==> src/rtl/ppm_pkg.sv <==
// Shared definitions for the 4-PPM transmitter.
// Optional feature macro: PPM_GUARD_EN adds a fifth, always-low guard slot to
// every symbol (preamble symbols included).
package ppm_pkg;

  typedef enum logic [1:0] {
    IDLE     = 2'd0,
    PREAMBLE = 2'd1,
    DATA     = 2'd2
  } ppm_state_t;

  // Bits carried by one symbol and symbols needed for one byte.
  localparam int PPM_BITS      = 2;
  localparam int SYMS_PER_BYTE = 8 / PPM_BITS;

`ifdef PPM_GUARD_EN
  localparam int SLOTS_PER_SYM = 5;
`else
  localparam int SLOTS_PER_SYM = 4;
`endif

  localparam int SLOT_W = $clog2(SLOTS_PER_SYM);

  localparam int SLOT_CYCLES_DEFAULT   = 4;
  localparam int PREAMBLE_SYMS_DEFAULT = 4;

endpackage

==> src/rtl/ppm_symbol_timer.sv <==
// Slot/symbol timebase: counts cycles within a slot and slots within a
// symbol while run is high, and strobes symbol_end on the last cycle of a
// symbol. slot_next exposes the slot index of the following cycle so the
// parent can register its line output one cycle ahead.
// Optional feature macro: PPM_GUARD_EN (via ppm_pkg::SLOTS_PER_SYM).
module ppm_symbol_timer
  import ppm_pkg::*;
#(
  parameter int SLOT_CYCLES = SLOT_CYCLES_DEFAULT,
  localparam int CYC_W      = (SLOT_CYCLES > 1) ? $clog2(SLOT_CYCLES) : 1
) (
  input  logic              clk_high,
  input  logic              rst,
  input  logic              run,
  output logic [CYC_W-1:0]  cyc_in_slot,
  output logic [SLOT_W-1:0] slot_in_sym,
  output logic [SLOT_W-1:0] slot_next,
  output logic              symbol_end
);

  logic [CYC_W-1:0] cyc_next;
  logic             cyc_wrap;
  logic             slot_wrap;

  assign cyc_wrap   = (cyc_in_slot == CYC_W'(SLOT_CYCLES - 1));
  assign slot_wrap  = (slot_in_sym == SLOT_W'(SLOTS_PER_SYM - 1));
  assign symbol_end = run & cyc_wrap & slot_wrap;

  // Advance the counters while running; hold them at zero otherwise so the
  // first cycle of a burst always starts at slot 0, cycle 0.
  always_comb begin
    cyc_next  = '0;
    slot_next = '0;
    if (run) begin
      cyc_next  = cyc_wrap ? '0 : cyc_in_slot + 1'b1;
      slot_next = slot_in_sym;
      if (cyc_wrap) begin
        slot_next = slot_wrap ? '0 : slot_in_sym + 1'b1;
      end
    end
  end

  // Counter registers.
  always_ff @(posedge clk_high or negedge rst) begin
    if (!rst) begin
      cyc_in_slot <= '0;
      slot_in_sym <= '0;
    end else begin
      cyc_in_slot <= cyc_next;
      slot_in_sym <= slot_next;
    end
  end

endmodule

==> src/rtl/ppm_transmitter.sv <==
// 4-PPM byte transmitter: one-entry holding buffer, preamble/data FSM and a
// shift register feeding a registered line output. Bytes go out MSB pair
// first; back-to-back bytes follow without gap or repeated preamble.
// Optional feature macro: PPM_GUARD_EN (guard slot per symbol, see ppm_pkg).
module ppm_transmitter
  import ppm_pkg::*;
#(
  parameter int SLOT_CYCLES   = SLOT_CYCLES_DEFAULT,
  parameter int PREAMBLE_SYMS = PREAMBLE_SYMS_DEFAULT
) (
  input  logic       clk_high,
  input  logic       rst,
  input  logic [7:0] tx_data,
  input  logic       tx_valid,
  output logic       tx_ready,
  output logic       ppmdata,
  output logic       busy
);

  localparam int PSYM_W = (PREAMBLE_SYMS > 1) ? $clog2(PREAMBLE_SYMS) : 1;
  localparam int DSYM_W = $clog2(SYMS_PER_BYTE);
  localparam int CYC_W  = (SLOT_CYCLES > 1) ? $clog2(SLOT_CYCLES) : 1;

  ppm_state_t          state_reg, state_next;
  logic [7:0]          buf_reg, buf_next;
  logic                buf_full_reg, buf_full_next;
  logic [7:0]          shift_reg, shift_next;
  logic [PSYM_W-1:0]   psym_reg, psym_next;
  logic [DSYM_W-1:0]   dsym_reg, dsym_next;
  logic                ppm_reg, ppm_next;
  logic                ready_en_reg;

  logic                load;
  logic                handshake;
  logic [PPM_BITS-1:0] sym_val;
  logic [CYC_W-1:0]    cyc_in_slot;
  logic [SLOT_W-1:0]   slot_in_sym;
  logic [SLOT_W-1:0]   slot_next;
  logic                symbol_end;

  // ready_en_reg keeps tx_ready low until the first edge after reset release.
  assign tx_ready  = ready_en_reg & ~buf_full_reg;
  assign handshake = tx_valid & tx_ready;
  assign busy      = (state_reg != IDLE);
  assign ppmdata   = ppm_reg;

  ppm_symbol_timer #(
    .SLOT_CYCLES (SLOT_CYCLES)
  ) u_timer (
    .clk_high    (clk_high),
    .rst         (rst),
    .run         (busy),
    .cyc_in_slot (cyc_in_slot),
    .slot_in_sym (slot_in_sym),
    .slot_next   (slot_next),
    .symbol_end  (symbol_end)
  );

  // Next-state, buffer/shift bookkeeping and the look-ahead line value.
  always_comb begin
    state_next    = state_reg;
    buf_next      = buf_reg;
    buf_full_next = buf_full_reg;
    shift_next    = shift_reg;
    psym_next     = psym_reg;
    dsym_next     = dsym_reg;
    load          = 1'b0;
    ppm_next      = 1'b0;

    case (state_reg)
      IDLE: begin
        if (buf_full_reg) begin
          state_next = PREAMBLE;
        end
      end
      PREAMBLE: begin
        if (symbol_end) begin
          if (psym_reg == PSYM_W'(PREAMBLE_SYMS - 1)) begin
            psym_next  = '0;
            state_next = DATA;
            load       = 1'b1;
          end else begin
            psym_next = psym_reg + 1'b1;
          end
        end
      end
      DATA: begin
        if (symbol_end) begin
          if (dsym_reg == DSYM_W'(SYMS_PER_BYTE - 1)) begin
            dsym_next = '0;
            if (buf_full_reg) begin
              load = 1'b1;
            end else begin
              state_next = IDLE;
            end
          end else begin
            dsym_next  = dsym_reg + 1'b1;
            shift_next = shift_reg << PPM_BITS;
          end
        end
      end
      default: begin
        state_next = IDLE;
      end
    endcase

    // A load needs a full buffer and a handshake an empty one, so the two
    // never coincide; a byte offered while the buffer drains waits a cycle.
    if (load) begin
      shift_next    = buf_reg;
      buf_full_next = 1'b0;
    end
    if (handshake) begin
      buf_next      = tx_data;
      buf_full_next = 1'b1;
    end

    // The line is registered, so evaluate the pulse for the coming cycle.
    sym_val = shift_next[7 -: PPM_BITS];
    case (state_next)
      PREAMBLE: ppm_next = (slot_next == '0);
      DATA:     ppm_next = (slot_next == SLOT_W'(sym_val));
      default:  ppm_next = 1'b0;
    endcase
  end

  // State, datapath and line output registers.
  always_ff @(posedge clk_high or negedge rst) begin
    if (!rst) begin
      state_reg    <= IDLE;
      buf_reg      <= '0;
      buf_full_reg <= 1'b0;
      shift_reg    <= '0;
      psym_reg     <= '0;
      dsym_reg     <= '0;
      ppm_reg      <= 1'b0;
      ready_en_reg <= 1'b0;
    end else begin
      state_reg    <= state_next;
      buf_reg      <= buf_next;
      buf_full_reg <= buf_full_next;
      shift_reg    <= shift_next;
      psym_reg     <= psym_next;
      dsym_reg     <= dsym_next;
      ppm_reg      <= ppm_next;
      ready_en_reg <= 1'b1;
    end
  end

endmodule

==> config.mk <==
export PLATFORM = asap7
export DESIGN_NAME = ppm_transmitter
export DESIGN_NICKNAME = d
export VERILOG_FILES = /design/src/rtl/ppm_pkg.sv /design/src/rtl/ppm_symbol_timer.sv /design/src/rtl/ppm_transmitter.sv
export SDC_FILE = /design/constraint.sdc
export NUM_CORES = 1
export LEC_CHECK = 0
export BUFFER_PORTS_ARGS = -buffer_cell BUFx2_ASAP7_75t_R
export CORE_MARGIN = 1
export CORE_UTILIZATION = 32
export CORNER = WC
export CTS_CLUSTER_SIZE = 14
export DETAILED_ROUTE_END_ITERATION = 12
export GPL_ROUTABILITY_DRIVEN = 0
export GPL_TIMING_DRIVEN = 0
export PLACE_DENSITY = 0.47
export SLEW_MARGIN = 20
export SYNTH_ARGS = -nofsm -noshare
export SYNTH_HDL_FRONTEND = slang
export SYNTH_SLANG_ARGS = --single-unit
==> constraint.sdc <==
# times in ps, capacitances in fF
create_clock -name clk_high -period 1396 [get_ports clk_high]
set_input_delay 0 -clock clk_high [delete_from_list [all_inputs] [get_ports clk_high]]
set_output_delay 0 -clock clk_high [all_outputs]
set_load 0.5 [all_outputs]
* Yosys cells after proc, flatten, opt, wreduce, memory -nomap -nowiden
Cells that the tools add are included.
** Operators by class
- Bitwise operators :: 5
- Reductions and logical operators :: 9
- Mux-type cells :: 27
- Eq/ne operators :: 10
- $add $sub $neg :: 4
** Operators with widths (number)
- $mux 8 :: 4
- $mux 2 :: 13
- $eq 2x2->1 const B :: 6
- $add 2x1->2 const B :: 4
- $reduce_bool 2->1 :: 4
- $mux 1 :: 7
- $pmux 2 s3 :: 1
- $and 1x1->1 :: 4
- $eq 2x1->1 const B :: 2
- $logic_not 2->1 :: 2
- $pmux 1 s2 :: 2
- $reduce_and 2->1 :: 2
- $reduce_and 3->1 :: 1
- $eq 2x2->1 :: 1
- $ne 2x2->1 const B :: 1
- $not 1->1 :: 1
** Storage, ports and cells
- Word-level logic and storage cells :: 66
- Output and inout port bits :: 3
- Bits in registers :: 29

* Depth between registers and ports, before layout
Gate-level depths: netlist (run 1).
- Word-level depth :: 8
- Depth in mapped cells :: 9

* Hierarchy
Synthesis (run 1) repeated with hierarchy kept, for this count alone.
** Second synthesis, totals
- Cell total of the unflattened synthesis :: 135
- Area, all modules :: 21.214 um^2
** By module, submodules not included
- ppm_transmitter :: area an instance 18.400 um^2, cells an instance 115, times used 1
- ppm_symbol_timer :: area an instance 2.814 um^2, cells an instance 20, times used 1

* Worst setup path after synthesis (run 1)
OpenSTA, ideal clock, no wires.
- Kind :: reg-to-reg
- Start :: register u_timer.cyc_in_slot[0]
- End :: register ppm_reg (netlist: ppmdata)
- Slack :: 871.8 ps
- Arrival time :: 491.2 ps
- Cell stages (with the launch flop) :: 9
- Data required time :: 1363.0 ps
- Cell sequence :: DFFASRHQNx1 -> OR4x1 -> BUFx6f -> OR4x2 -> AND2x4 -> OA31x2 -> XOR2x2 -> AO32x1 -> BUFx3
** On the way
- Word-level cells in the longest chain between the ends :: 8
- Elaborated cells on any way between the ends :: 19
- Those cells by class :: 4 x eq/ne; 12 x mux; 2 x bitwise; 1 x reduce/logical
** Ends and longest elaborated chain
- start, declared :: line ppm_symbol_timer.sv:15 : output logic [CYC_W-1:0] cyc_in_slot,
- start signal, assigned :: line ppm_symbol_timer.sv:49 : cyc_in_slot <= cyc_next;
- $eq 2x2->1 * :: line ppm_symbol_timer.sv:25 : assign cyc_wrap = (cyc_in_slot == CYC_W'(SLOT_CYCLES - 1));
- $and 1x1->1 (2 in series) :: line ppm_symbol_timer.sv:27 : assign symbol_end = run & cyc_wrap & slot_wrap;
- $mux 1, or another cell as far along :: line ppm_transmitter.sv:88 : if (symbol_end) begin
- $pmux 1 s2 / $mux 8 (equally long branches) :: line ppm_transmitter.sv:70 : case (state_reg)
- $mux 8 :: line ppm_transmitter.sv:109 : if (load) begin
- $eq 2x2->1 :: line ppm_transmitter.sv:122 : DATA: ppm_next = (slot_next == SLOT_W'(sym_val));
- $pmux 1 s2 * :: line ppm_transmitter.sv:120 : case (state_next)
- net ppm_next :: line ppm_transmitter.sv:30 : logic ppm_reg, ppm_next;
- end signal, assigned :: line ppm_transmitter.sv:145 : ppm_reg <= ppm_next;
- end, declared :: line ppm_transmitter.sv:30
The timed path passes the listed nets; every way through them passes the cells marked *. The select of a mux whose other input is x is not followed.
A chain may end at the register's enable or synchronous reset.

* Final worst setup path (run 1)
Ends and elaborated chain as after synthesis.

==> metrics.md, run 1 <==
| Metric | Value |
|---|---|
| Run status | complete, but fails checks |
| Violated checks | negative hold slack |
| Most frequent cell after synthesis | DFFASRHQNx1_ASAP7_75t_R |
| Prevailing post-synth register cell | DFFASRHQNx1_ASAP7_75t_R |
| Buffers from clock root to sink, at most | 2 |
| Average detailed-routed wire length per instance | 1.33 um |
| Leak | 255 nW |
| M4 routed wirelength | ~18 um |
| Global-route wire length before repair | approximately 620 um |
| Final worst-path cycle share | between 30% and 40% |
| Worst Hold Class | in -> async |
| IR drop worst, VDD | a little under 0.5 mV |
| Pin count of the biggest net entering global routing | 30 |
| Remaining DRCs | 0 |
| Cell Area, Placed | around 25 sq um |
| GRT Overall Usage | 4.88% |
| Number of nets in the final layout | around 220 |
| Leading post-synthesis cells by cell area | DFFASRHQNx1_ASAP7_75t_R, AO21x1_ASAP7_75t_R, XOR2x2_ASAP7_75t_R, NOR2x1_ASAP7_75t_R, INVx1_ASAP7_75t_R |
| Clock latency of the later-clocked register in the worst-skew pair | roughly 74 ps |
| Launching point of the worst reg2reg path | u_timer.cyc_in_slot[0] |
| WL M2 | approximately 140 um |
| Number of placed instances with taps included | 231 |
| Resize count post-CTS | 0 |
| Avg Synthesized Cell Area | approximately 0.16 sq um |
| Skew final | about 7.2 ps |
| Cell Pwr Density | 2990 nW/um^2 |
| Share of cells above drive strength 1 | between 30% and 40% |
| Clock tree from TritonCTS | done |
| Worst slew slack as a fraction of its limit | 38.6% |
| Chain of cells forming the critical path | OR4x1, BUFx6f, OR4x2, AND2x4, OA31x2, XOR2x2, AO32x1, BUFx3 |
| Total clock buffers created by CTS | 5 |
| Number of I/O port buffers | 13 |
| DRT Wirelength | about 350 um |
| Post-Synthesis Cell Area | between 20 and 25 sq um |
| Final core occ | a little over two fifths |
| Setup repair after global routing missed its margin | false |
| Hold slack final | -0.430 ps |
| Die extent in x | just over 10 um |
| Peak clock frequency supported by timing | about 1800 MHz |
| Transition time at the pin with the least slew margin | about 200 ps |
| Die Span Y | between 10 and 15 um |
| Diodes inserted | 0 |
| Final non-filler cell area | around 27 sq um |
| Register clock-pin slew on the reported worst setup and hold paths | 42 ps |
| Clock period minus final worst setup slack | about 550 ps |
| Pins over their slew limit | 0 |
| M3 wirelength from detailed routing | 178 um |
| Flop and latch count out of synthesis | 29 |
| Final number of hold-violating endpoints | 3 |
| Number of placed I/O pins | 14 |
| Post-synthesis sequential area ratio | between 50% and 60% |
| Placed wire-length estimate | roughly 250 um |
| Synth warn | 1 |
| Number of standard cells in the final layout excluding fillers | approximately 260 |
| Sink Count | 29 |
| Cell with the biggest individual delay on the critical path | DFFASRHQNx1_ASAP7_75t_R |
| WS Path Type | reg -> reg |
| DR vias/cell | 5.27 |
| Core area | 63.0 sq um |
| Total vias in the final route | roughly 1400 |
| Setup-violating endpoint count in the final report | 0 |
| Count of routing violations after the opening detailed-route iteration | 13 |
| Post-route antenna net violation count | 0 |
| Depth of the worst register-to-register path | 8 |
| Number of iterations in the first detailed-routing pass | 2 |
| Crit-path max cell delay | 133 ps |
| Worst reg2reg endpoint | ppmdata |
| Cell type with the largest total area after synthesis | DFFASRHQNx1_ASAP7_75t_R |
| Maximum fanout encountered on the critical timing path | 10 |
| Top post-synthesis cells by count | DFFASRHQNx1_ASAP7_75t_R, INVx1_ASAP7_75t_R, AO21x1_ASAP7_75t_R |
| Remaining global-route overflow | 0 |
| CP Data Arrival Time | roughly 600 ps |
| Via count of the first global-routing pass | about 1400 |
| Data required time at the worst endpoint | 1447 ps |
| Kind of capture point of the worst setup path | register |
| Root Buffer Master | BUFx2_ASAP7_75t_R |
| Async set-reset flop share out of synthesis | between 90% and 100% |
| Post-Synthesis Cells | between 100 and 150 |
| Element type at the critical path start | register |
| Number of unique standard cell types used by synthesis | 30 |
| Area added between synthesis and finish | 30.5% |
| Final-layout setup total negative slack | 0 ps |
| Share of the synthesized area in the top cell type | 52.3% |
| Reg2Reg Setup Slack | around 850 ps |
| Initial standard-cell utilization of the core | about a third |
| Die area | 102 sq um |
| Number of levels the H-tree was split into | 2 |
| Max-capacitance violation count | 0 |
| Site Rows | 29 |
how the worst max path moves through the flow:
stage | start | end | slack, ps
floorplan | u_timer.cyc_in_slot[0] | ppmdata | 872
global placement | u_timer.cyc_in_slot[0] | ppmdata | 854
detailed placement | u_timer.cyc_in_slot[0] | ppmdata | 852
CTS | u_timer.cyc_in_slot[0] | ppmdata | 848
global route | u_timer.cyc_in_slot[0] | ppmdata | 836
finish | u_timer.cyc_in_slot[0] | ppmdata | 847
report_power, final:
part | switching [W] | internal, W | leakage [nW]
clock network | 0.00000656 | 0.00000550 | 10.0
registers | 0.00000708 | 0.0000282 | 66.0
logic | 0.0000129 | 0.0000216 | 179
total | 0.0000265 | 0.0000553 | 255
critical path, delay by kind of cell, from the launching register on:
family,cells,cell delay [ps]
xor+xnor,1,49
buf+inv,2,61
simple gates,3,207
compound gates,2,74
flops,1,133
layout make-up:
cell class / instances / area (sq um)
Inverter: 14 / 0.612
Clock buffer: 7 / 0.612
Tap cell: 58 / 1.69
Sequential cell: 29 / 11.0
Tie cell: 30 / 1.31
Multi-Input combinational cell: 78 / 8.38
Clock inverter: 1 / 0.0729
Buffer: 9 / 1.01
Fill cell: 341 / 35.5
Timing Repair Buffer: 38 / 2.77
per-layer routing:
layer	vias to the layer above	global-route usage, %	share of wire (%)
M1	551	-	-
M2	786	9.72	39
M3	38	9.96	51
M4	16	1.99	5.1
M5	0	2.16	4.3
M6	0	0	0
M7	-	0	0
logic make-up (layout without fill, tap and decap cells):
| family | after synthesis | in the layout | synth area share [%] |
|---|---|---|---|
| compound gates | 30 | 30 | 16.1 |
| xor+xnor | 7 | 7 | 5.34 |
| buf+inv | 23 | 69 | 7.69 |
| flops | 29 | 29 | 52.3 |
| other cells | 1 | 30 | 0.208 |
| simple gates | 41 | 41 | 18.4 |
cells in the final DEF, fill, tap and decap left out, types with 2 or more instances in the layout:
| cell type | count |
|---|---|
| BUFx2_ASAP7_75t_R | 49 |
| TIEHIx1_ASAP7_75t_R | 30 |
| DFFASRHQNx1_ASAP7_75t_R | 29 |
| INVx1_ASAP7_75t_R | 14 |
| AO21x1_ASAP7_75t_R | 13 |
| NOR2x1_ASAP7_75t_R | 12 |
| XOR2x2_ASAP7_75t_R | 7 |
| AND2x2_ASAP7_75t_R | 5 |
| OR2x2_ASAP7_75t_R | 4 |
| OR4x1_ASAP7_75t_R | 4 |
| AOI21x1_ASAP7_75t_R | 4 |
| OR3x1_ASAP7_75t_R | 4 |
| AND3x1_ASAP7_75t_R | 4 |
| OA21x2_ASAP7_75t_R | 4 |
| NAND2x1_ASAP7_75t_R | 3 |
| OAI22x1_ASAP7_75t_R | 3 |
| BUFx6f_ASAP7_75t_R | 2 |
what timing repair did:
action                                 CTS  global route
endpoints found under the hold margin   37             0
hold buffers                            25             0
setup buffers                            0             0
through the flow:
| stage | hold WS (ps) | power [W] | worst slack [ps] |
|---|---|---|---|
| 2_1_floorplan | -28.2 | 0.0000631 | 872 |
| 3_3_place_gp | 36.5 | 0.0000670 | 854 |
| 3_5_place_dp | 36.8 | 0.0000675 | 852 |
| 4_1_cts | 1.44 | 0.0000827 | 848 |
| 5_1_grt | 1.68 | 0.0000855 | 836 |
| 6_report | -0.430 | 0.0000821 | 847 |
Note: power is estimated with default switching activity, not from simulation.
==> inputs of run 2 (changes only) <==
--- a/config.mk
+++ b/config.mk
@@ -13,7 +13,7 @@
 export DETAILED_ROUTE_END_ITERATION = 12
 export GPL_ROUTABILITY_DRIVEN = 0
 export GPL_TIMING_DRIVEN = 0
-export PLACE_DENSITY = 0.47
+export PLACE_DENSITY = 0.49
 export SLEW_MARGIN = 20
 export SYNTH_ARGS = -nofsm -noshare
 export SYNTH_HDL_FRONTEND = slang
==> constraint.sdc (replaced) <==
# times in ps, capacitances in fF
create_clock -name clk_high -period 460 [get_ports clk_high]
set_input_delay 0 -clock clk_high [delete_from_list [all_inputs] [get_ports clk_high]]
set_output_delay 0 -clock clk_high [all_outputs]
set_load 0.5 [all_outputs]
==> run 2 against run 1 <==
Net effect:
- the run still ends with negative hold slack unresolved
- die area unchanged
- sequential power rose to 2.9 times the previous value
- power rose to 3.1 times the previous value
- clock power rose to 3.1 times the previous value
- register-to-register slack worse by 850 ps
- core utilization grew 1.0 points
- global-route usage is essentially flat
- largest cell class unchanged
==> metrics.md, run 2 (synthesis gave the netlist of run 1 again) <==
| Metric | Value |
|---|---|
| Run status | complete, but fails checks |
| Violated checks | negative hold slack |
| Element type at the critical path start | register |
| Fraction of power consumed by combinational cells | 45.2% |
| Max-capacitance violation count | 0 |
| Core area | about 63 sq um |
| Buffers from clock root to sink, at most | 2 |
| Pins over their slew limit | 0 |
| WS Path Type | reg -> reg |
| Reg2Reg Setup Slack | around 0.37 ps |
| Placed wire-length estimate | approximately 240 um |
| Total clock buffers created by CTS | 5 |
| Via count of the first global-routing pass | approximately 1400 |
| IR drop worst, VDD | between 1.5 and 2 mV |
| Combined buffer and inverter count along the critical path | 1 |
| Site Rows | 29 |
| Peak clock frequency supported by timing | ~2200 MHz |
| Switching share of total power | 33.0% |
| Leak | approximately 270 nW |
| Final worst-path cycle share | 99.9% |
| Number of I/O port buffers | 13 |
| Commonest cells after routing, fill and taps aside | BUFx2_ASAP7_75t_R, TIEHIx1_ASAP7_75t_R, DFFASRHQNx1_ASAP7_75t_R |
| Share of cells above drive strength 1 | 41.1% |
| DRT Wirelength | about 360 um |
| Kind of capture point of the worst setup path | register |
| Worst slack at placement | -86.1 ps |
| Switching pwr | about 0.000085 W |
| DR vias/cell | 5.24 |
| GRT M3 Usage | 9.96% |
| Root Buffer Master | BUFx2_ASAP7_75t_R |
| Data required time at the worst endpoint | ~510 ps |
| Portion of total power attributed to sequential cells | 40.0% |
| Sink Count | 29 |
| Area added between synthesis and finish | 33.6% |
| Remaining DRCs | 0 |
| Number of levels the H-tree was split into | 2 |
| Remaining global-route overflow | 0 |
| GRT Overall Usage | between 4 and 5% |
| Global routing usage on M4 | between 2 and 2.5% |
| Depth of the worst register-to-register path | 7 |
| Pint | about 0.00017 W |
| Worst slew slack as a fraction of its limit | 39.3% |
| Hold slack final | -0.238 ps |
| Cell family with most CP delay | simple AND/OR/NAND/NOR gates |
| Crit-path max cell delay | around 100 ps |
| Chain of cells forming the critical path | OR4x1, BUFx6f, OR4x2, AND2x4, OA31x2, XOR2x2, AO32x1 |
| Number of nets in the final layout | approximately 220 |
| Average detailed-routed wire length per instance | 1.33 um |
| Transition time at the pin with the least slew margin | around 190 ps |
| Worst reg2reg endpoint | ppmdata |
| Cell with the biggest individual delay on the critical path | DFFASRHQNx1_ASAP7_75t_R |
| Count of routing violations after the opening detailed-route iteration | 26 |
| Total vias in the final route | ~1400 |
| Post-route antenna net violation count | 0 |
| Skew final | around 7.2 ps |
| Clock latency of the later-clocked register in the worst-skew pair | about 75 ps |
| Initial standard-cell utilization of the core | 33.4% |
| Die Span Y | approximately 10 um |
| Layer with the highest usage after global routing | M3 |
| Register clock-pin slew on the reported worst setup and hold paths | between 40 and 50 ps |
| Number of placed I/O pins | 14 |
| Total power draw | ~0.00026 W |
| Final number of hold-violating endpoints | 4 |
| Global-route wire length before repair | slightly above 600 um |
| Global-route track usage on M2 | 9.84% |
| Part of the power in the clock network | between 10% and 20% |
| Diodes inserted | 0 |
| Die area | approximately 100 sq um |
| Worst Hold Class | in -> async |
| Launching point of the worst reg2reg path | u_timer.slot_in_sym[1] |
| Setup-violating endpoint count in the final report | 0 |
| Cell Pwr Density | between 9000 and 10000 nW/um^2 |
| Maximum fanout encountered on the critical timing path | 6 |
| Most frequent standard cell in the layout excluding fill and tap cells | BUFx2_ASAP7_75t_R |
| Setup repair after global routing missed its margin | true |
| Final setup margin | between 0.3 and 0.4 ps |
| Number of iterations in the first detailed-routing pass | 2 |
| Pin count of the biggest net entering global routing | 30 |
| Clock period minus final worst setup slack | 460 ps |
| Die extent in x | between 10 and 15 um |
| Clock tree from TritonCTS | done |
| Resize count post-CTS | 0 |
| CP Data Arrival Time | between 500 and 600 ps |
-- run 2: changes by cell type in the layout (fill, tap and decap cells not counted) --
cell | previous run | this run
BUFx2_ASAP7_75t_R | 49 | 56
BUFx3_ASAP7_75t_R | 1 | 0
BUFx6f_ASAP7_75t_R | 2 | 3
INVx4_ASAP7_75t_R | 0 | 1
-- run 2: final cells by class --
| cell class | instances | area, sq um |
|---|---|---|
| plain buffers | 8 | 0.919 |
| inverters | 14 | 0.612 |
| clock inverters | 2 | 0.160 |
| fillers | 337 | 34.9 |
| multi-input cells | 78 | 8.38 |
| tie cells | 30 | 1.31 |
| well taps | 58 | 1.69 |
| flip-flops and latches | 29 | 11.0 |
| repair buffers | 47 | 3.50 |
| clock buffers | 6 | 0.539 |
-- run 2: tightest hold or removal path, delay by kind of cell --
kind,cells,cell delay (ps)
buffers and inverters,3,135
-- run 2: routing by layer --
layer	wire [um]	part of all wire, %	vias up
M7	0	0	-
M6	0	0	0
M1	-	-	567
M3	184	51	50
M4	24	6.6	11
M5	9	2.5	0
M2	144	40	796
-- run 2: what timing repair did --
action                                  in CTS  in global routing
hold buffers                                25                  0
endpoints found under the hold margin       37                  0
endpoints found under the setup margin       1                  1
pin swaps                                    5                  5
setup buffers                                9                  0
-- run 2: power by group through the flow --
| stage | clock (W) | combinational, W | sequential (W) |
|---|---|---|---|
| 2_1_floorplan | 0 | 0.0000852 | 0.000106 |
| 3_3_place_gp | 0 | 0.0000943 | 0.000109 |
| 6_report | 0.0000379 | 0.000116 | 0.000103 |
| 3_5_place_dp | 0 | 0.0000954 | 0.000109 |
| 4_1_cts | 0.0000387 | 0.000116 | 0.000103 |
| 5_1_grt | 0.0000407 | 0.000121 | 0.000104 |
-- run 2: worst max-delay path by stage --
stage               slack (ps)  cells past startpoint       to              startpoint
floorplan                  -64                      8  ppmdata  u_timer.cyc_in_slot[0]
global placement           -81                      8  ppmdata  u_timer.cyc_in_slot[0]
finish                     0.4                      7  ppmdata  u_timer.slot_in_sym[1]
global route                -8                      7  ppmdata  u_timer.slot_in_sym[1]
detailed placement         -86                      8  ppmdata  u_timer.cyc_in_slot[0]
CTS                       -0.4                      7  ppmdata  u_timer.cyc_in_slot[0]
-- run 2: per-stage QoR --
step,instances,util [%],cell area [sq um],setup TNS (ps)
floorplan,160,-,22.3,-64.0
global placement,231,39.6,24.9,-81.0
detailed placement,231,39.6,24.9,-86.1
CTS,272,44.6,28.1,-0.375
global route,272,44.6,28.1,-7.83
finish,272,44.6,28.1,0
==> inputs of run 3 (changes only) <==
--- a/config.mk
+++ b/config.mk
@@ -14,6 +14,7 @@
 export GPL_ROUTABILITY_DRIVEN = 0
 export GPL_TIMING_DRIVEN = 0
 export PLACE_DENSITY = 0.49
+export SETUP_SLACK_MARGIN = 20.0
 export SLEW_MARGIN = 20
 export SYNTH_ARGS = -nofsm -noshare
 export SYNTH_HDL_FRONTEND = slang
==> run 3 against run 2 <==
Net effect:
- the flow still finishes with violations (negative hold slack)
- clock skew up 0.087 ps
- sequential power about the same
- non-clock buffer count up 6
- combinational power about the same
- via count up 1.3%
- power up 0.53%
- critical endpoint unchanged
- register-to-register slack better by 2 ps
- largest power group unchanged
- worst hold slack worse by 0.31 ps
- sequential cell count unchanged
- clock power about the same
- final area up 1.7%
- routed wire length down 0.55%
==> metrics.md, run 3 (synthesis gave the netlist of run 1 again) <==
| Metric | Value |
|---|---|
| DR vias/cell | about 5.2 |
| Die Span Y | approximately 10 um |
| Setup crit start | u_timer.slot_in_sym[1] |
| Placed wire-length estimate | roughly 240 um |
| Number of nets in the final layout | 230 |
| Die extent in x | slightly above 10 um |
| Remaining DRCs | 0 |
| Worst reg2reg endpoint | ppmdata |
| Pins over their slew limit | 0 |
| Total vias in the final route | 1442 |
| Cell Pwr Density | ~9000 nW/um^2 |
| Crit-path max cell delay | roughly 100 ps |
| Number of standard cells in the final layout excluding fillers | roughly 280 |
| Clock tree from TritonCTS | done |
| Peak clock frequency supported by timing | between 2000 and 2500 MHz |
| Root Buffer Master | BUFx2_ASAP7_75t_R |
| Data required time at the worst endpoint | between 500 and 600 ps |
| Number of I/O port buffers | 13 |
| Cell Area, Placed | approximately 25 sq um |
| DRT Wirelength | roughly 360 um |
| Diodes inserted | 0 |
| Site Rows | 29 |
| Global-route wire length before repair | 616 um |
| Worst slew slack as a fraction of its limit | between 30 and 40% |
| Final non-filler cell area | roughly 29 sq um |
| Share of cells above drive strength 1 | between 40% and 50% |
| Core area | between 60 and 70 sq um |
| Clock period minus final worst setup slack | 458 ps |
| Area added between synthesis and finish | 35.8% |
| Sink Count | 29 |
| Depth of the worst register-to-register path | 7 |
| Number of placed instances with taps included | roughly 230 |
| Cell with the biggest individual delay on the critical path | DFFASRHQNx1_ASAP7_75t_R |
| Buffers from clock root to sink, at most | 2 |
| IR drop worst, VDD | between 1.5 and 2 mV |
| Total clock buffers created by CTS | 5 |
| Number of placed I/O pins | 14 |
| WS Path Type | reg -> reg |
| Reg2Reg Setup Slack | 2 ps |
| Initial standard-cell utilization of the core | roughly 33% |
| Maximum fanout encountered on the critical timing path | 6 |
| Max-capacitance violation count | 0 |
| Number of iterations in the first detailed-routing pass | 3 |
| Element type at the critical path start | register |
| Most frequent standard cell in the layout excluding fill and tap cells | BUFx2_ASAP7_75t_R |
| Number of levels the H-tree was split into | 2 |
| CP Data Arrival Time | 507 ps |
| Register clock-pin slew on the reported worst setup and hold paths | approximately 47 ps |
| Transition time at the pin with the least slew margin | approximately 190 ps |
| Average detailed-routed wire length per instance | around 1.3 um |
| Worst Setup EP | ppmdata |
| Post-route antenna net violation count | 0 |
| Worst Hold Class | in -> async |
| Skew final | ~7.3 ps |
| Leak | about 280 nW |
| Final worst-path cycle share | 99.5% |
| Violated checks | negative hold slack |
| Chain of cells forming the critical path | OR4x1, BUFx6f, OR4x2, AND2x4, OA31x2, XOR2x2, AO32x1 |
| Final-layout setup total negative slack | 0 ps |
| Run status | complete, but fails checks |
| Remaining global-route overflow | 0 |
| Final number of hold-violating endpoints | 11 |
| Count of routing violations after the opening detailed-route iteration | 22 |
| Setup repair after global routing missed its margin | true |
| Clock latency of the later-clocked register in the worst-skew pair | approximately 75 ps |
| Die area | about 100 sq um |
| Launching point of the worst reg2reg path | u_timer.slot_in_sym[1] |
| Via count of the first global-routing pass | around 1400 |
| Commonest cells after routing, fill and taps aside | BUFx2_ASAP7_75t_R, TIEHIx1_ASAP7_75t_R, DFFASRHQNx1_ASAP7_75t_R |
| Setup-violating endpoint count in the final report | 0 |
| Pin count of the biggest net entering global routing | 30 |
| GRT Overall Usage | 4.86% |
| Kind of capture point of the worst setup path | register |
| Hold slack final | -0.543 ps |
[run 3: cell types whose count changed in the layout (fill, tap and decap cells not counted)]
| cell | previous run | this run |
|---|---|---|
| BUFx2_ASAP7_75t_R | 56 | 60 |
| BUFx3_ASAP7_75t_R | 0 | 2 |
[run 3: worst min path at each step]
stage | endpoint | slack [ps] | cells past startpoint
floorplan | buf_full_reg | -28 | 0
global placement | buf_reg[2] | 36 | 2
detailed placement | buf_reg[2] | 36 | 2
CTS | buf_reg[5] | 2 | 3
global route | buf_reg[5] | 1 | 3
finish | u_timer.cyc_in_slot[0] | -0.5 | 3
[run 3: critical path: cells and delay by family, from the launching register on]
family                 cells  cell delay [ps]
AO/OA/AOI/OAI              2               73
AND/OR/NAND/NOR            3              174
XOR/XNOR                   1               49
flip-flops                 1              103
buffers and inverters      1               33
[run 3: timing repair]
item	4_1_cts	5_1_grt
setup endpoints to repair	3	2
hold endpoints to repair	37	0
hold buffers	25	0
pin swaps	5	5
gates resized for setup	0	0
gates cloned	0	0
setup buffers	11	4
[run 3: cell type report]
class                      instances  area (sq um)
clock inverter                     2         0.160
tie                               30          1.31
buffer                             8         0.919
tap                               58          1.69
fill                             342          34.4
clock buffer                       6         0.539
sequential                        29          11.0
inverter                          14         0.612
multi-input combinational         78          8.38
timing repair buffer              53          3.97
[run 3: metrics by stage]
stage,util [%],total power [W],setup slack [ps]
final,45.4,0.000258,2.23
after detailed placement,39.6,0.000204,-86.1
after floorplan,-,0.000191,-64.0
after global placement,39.6,0.000203,-81.0
after CTS,44.9,0.000259,-0.375
after global routing,45.4,0.000268,-7.61
[run 3: routing by layer]
metal	global-route usage (%)	vias to the layer above	wire (um)
M7	0	-	0
M6	0	0	0
M5	1.56	0	10
M1	-	579	-
M3	10.1	50	183
M4	2.15	12	26
M2	9.84	801	140
[run 3: power by group]
part | internal [W] | total, W | switching (W) | leakage [nW]
clock network | 0.0000160 | 0.0000378 | 0.0000218 | 10.5
registers | 0.0000854 | 0.000102 | 0.0000162 | 66.0
logic | 0.0000715 | 0.000118 | 0.0000467 | 202
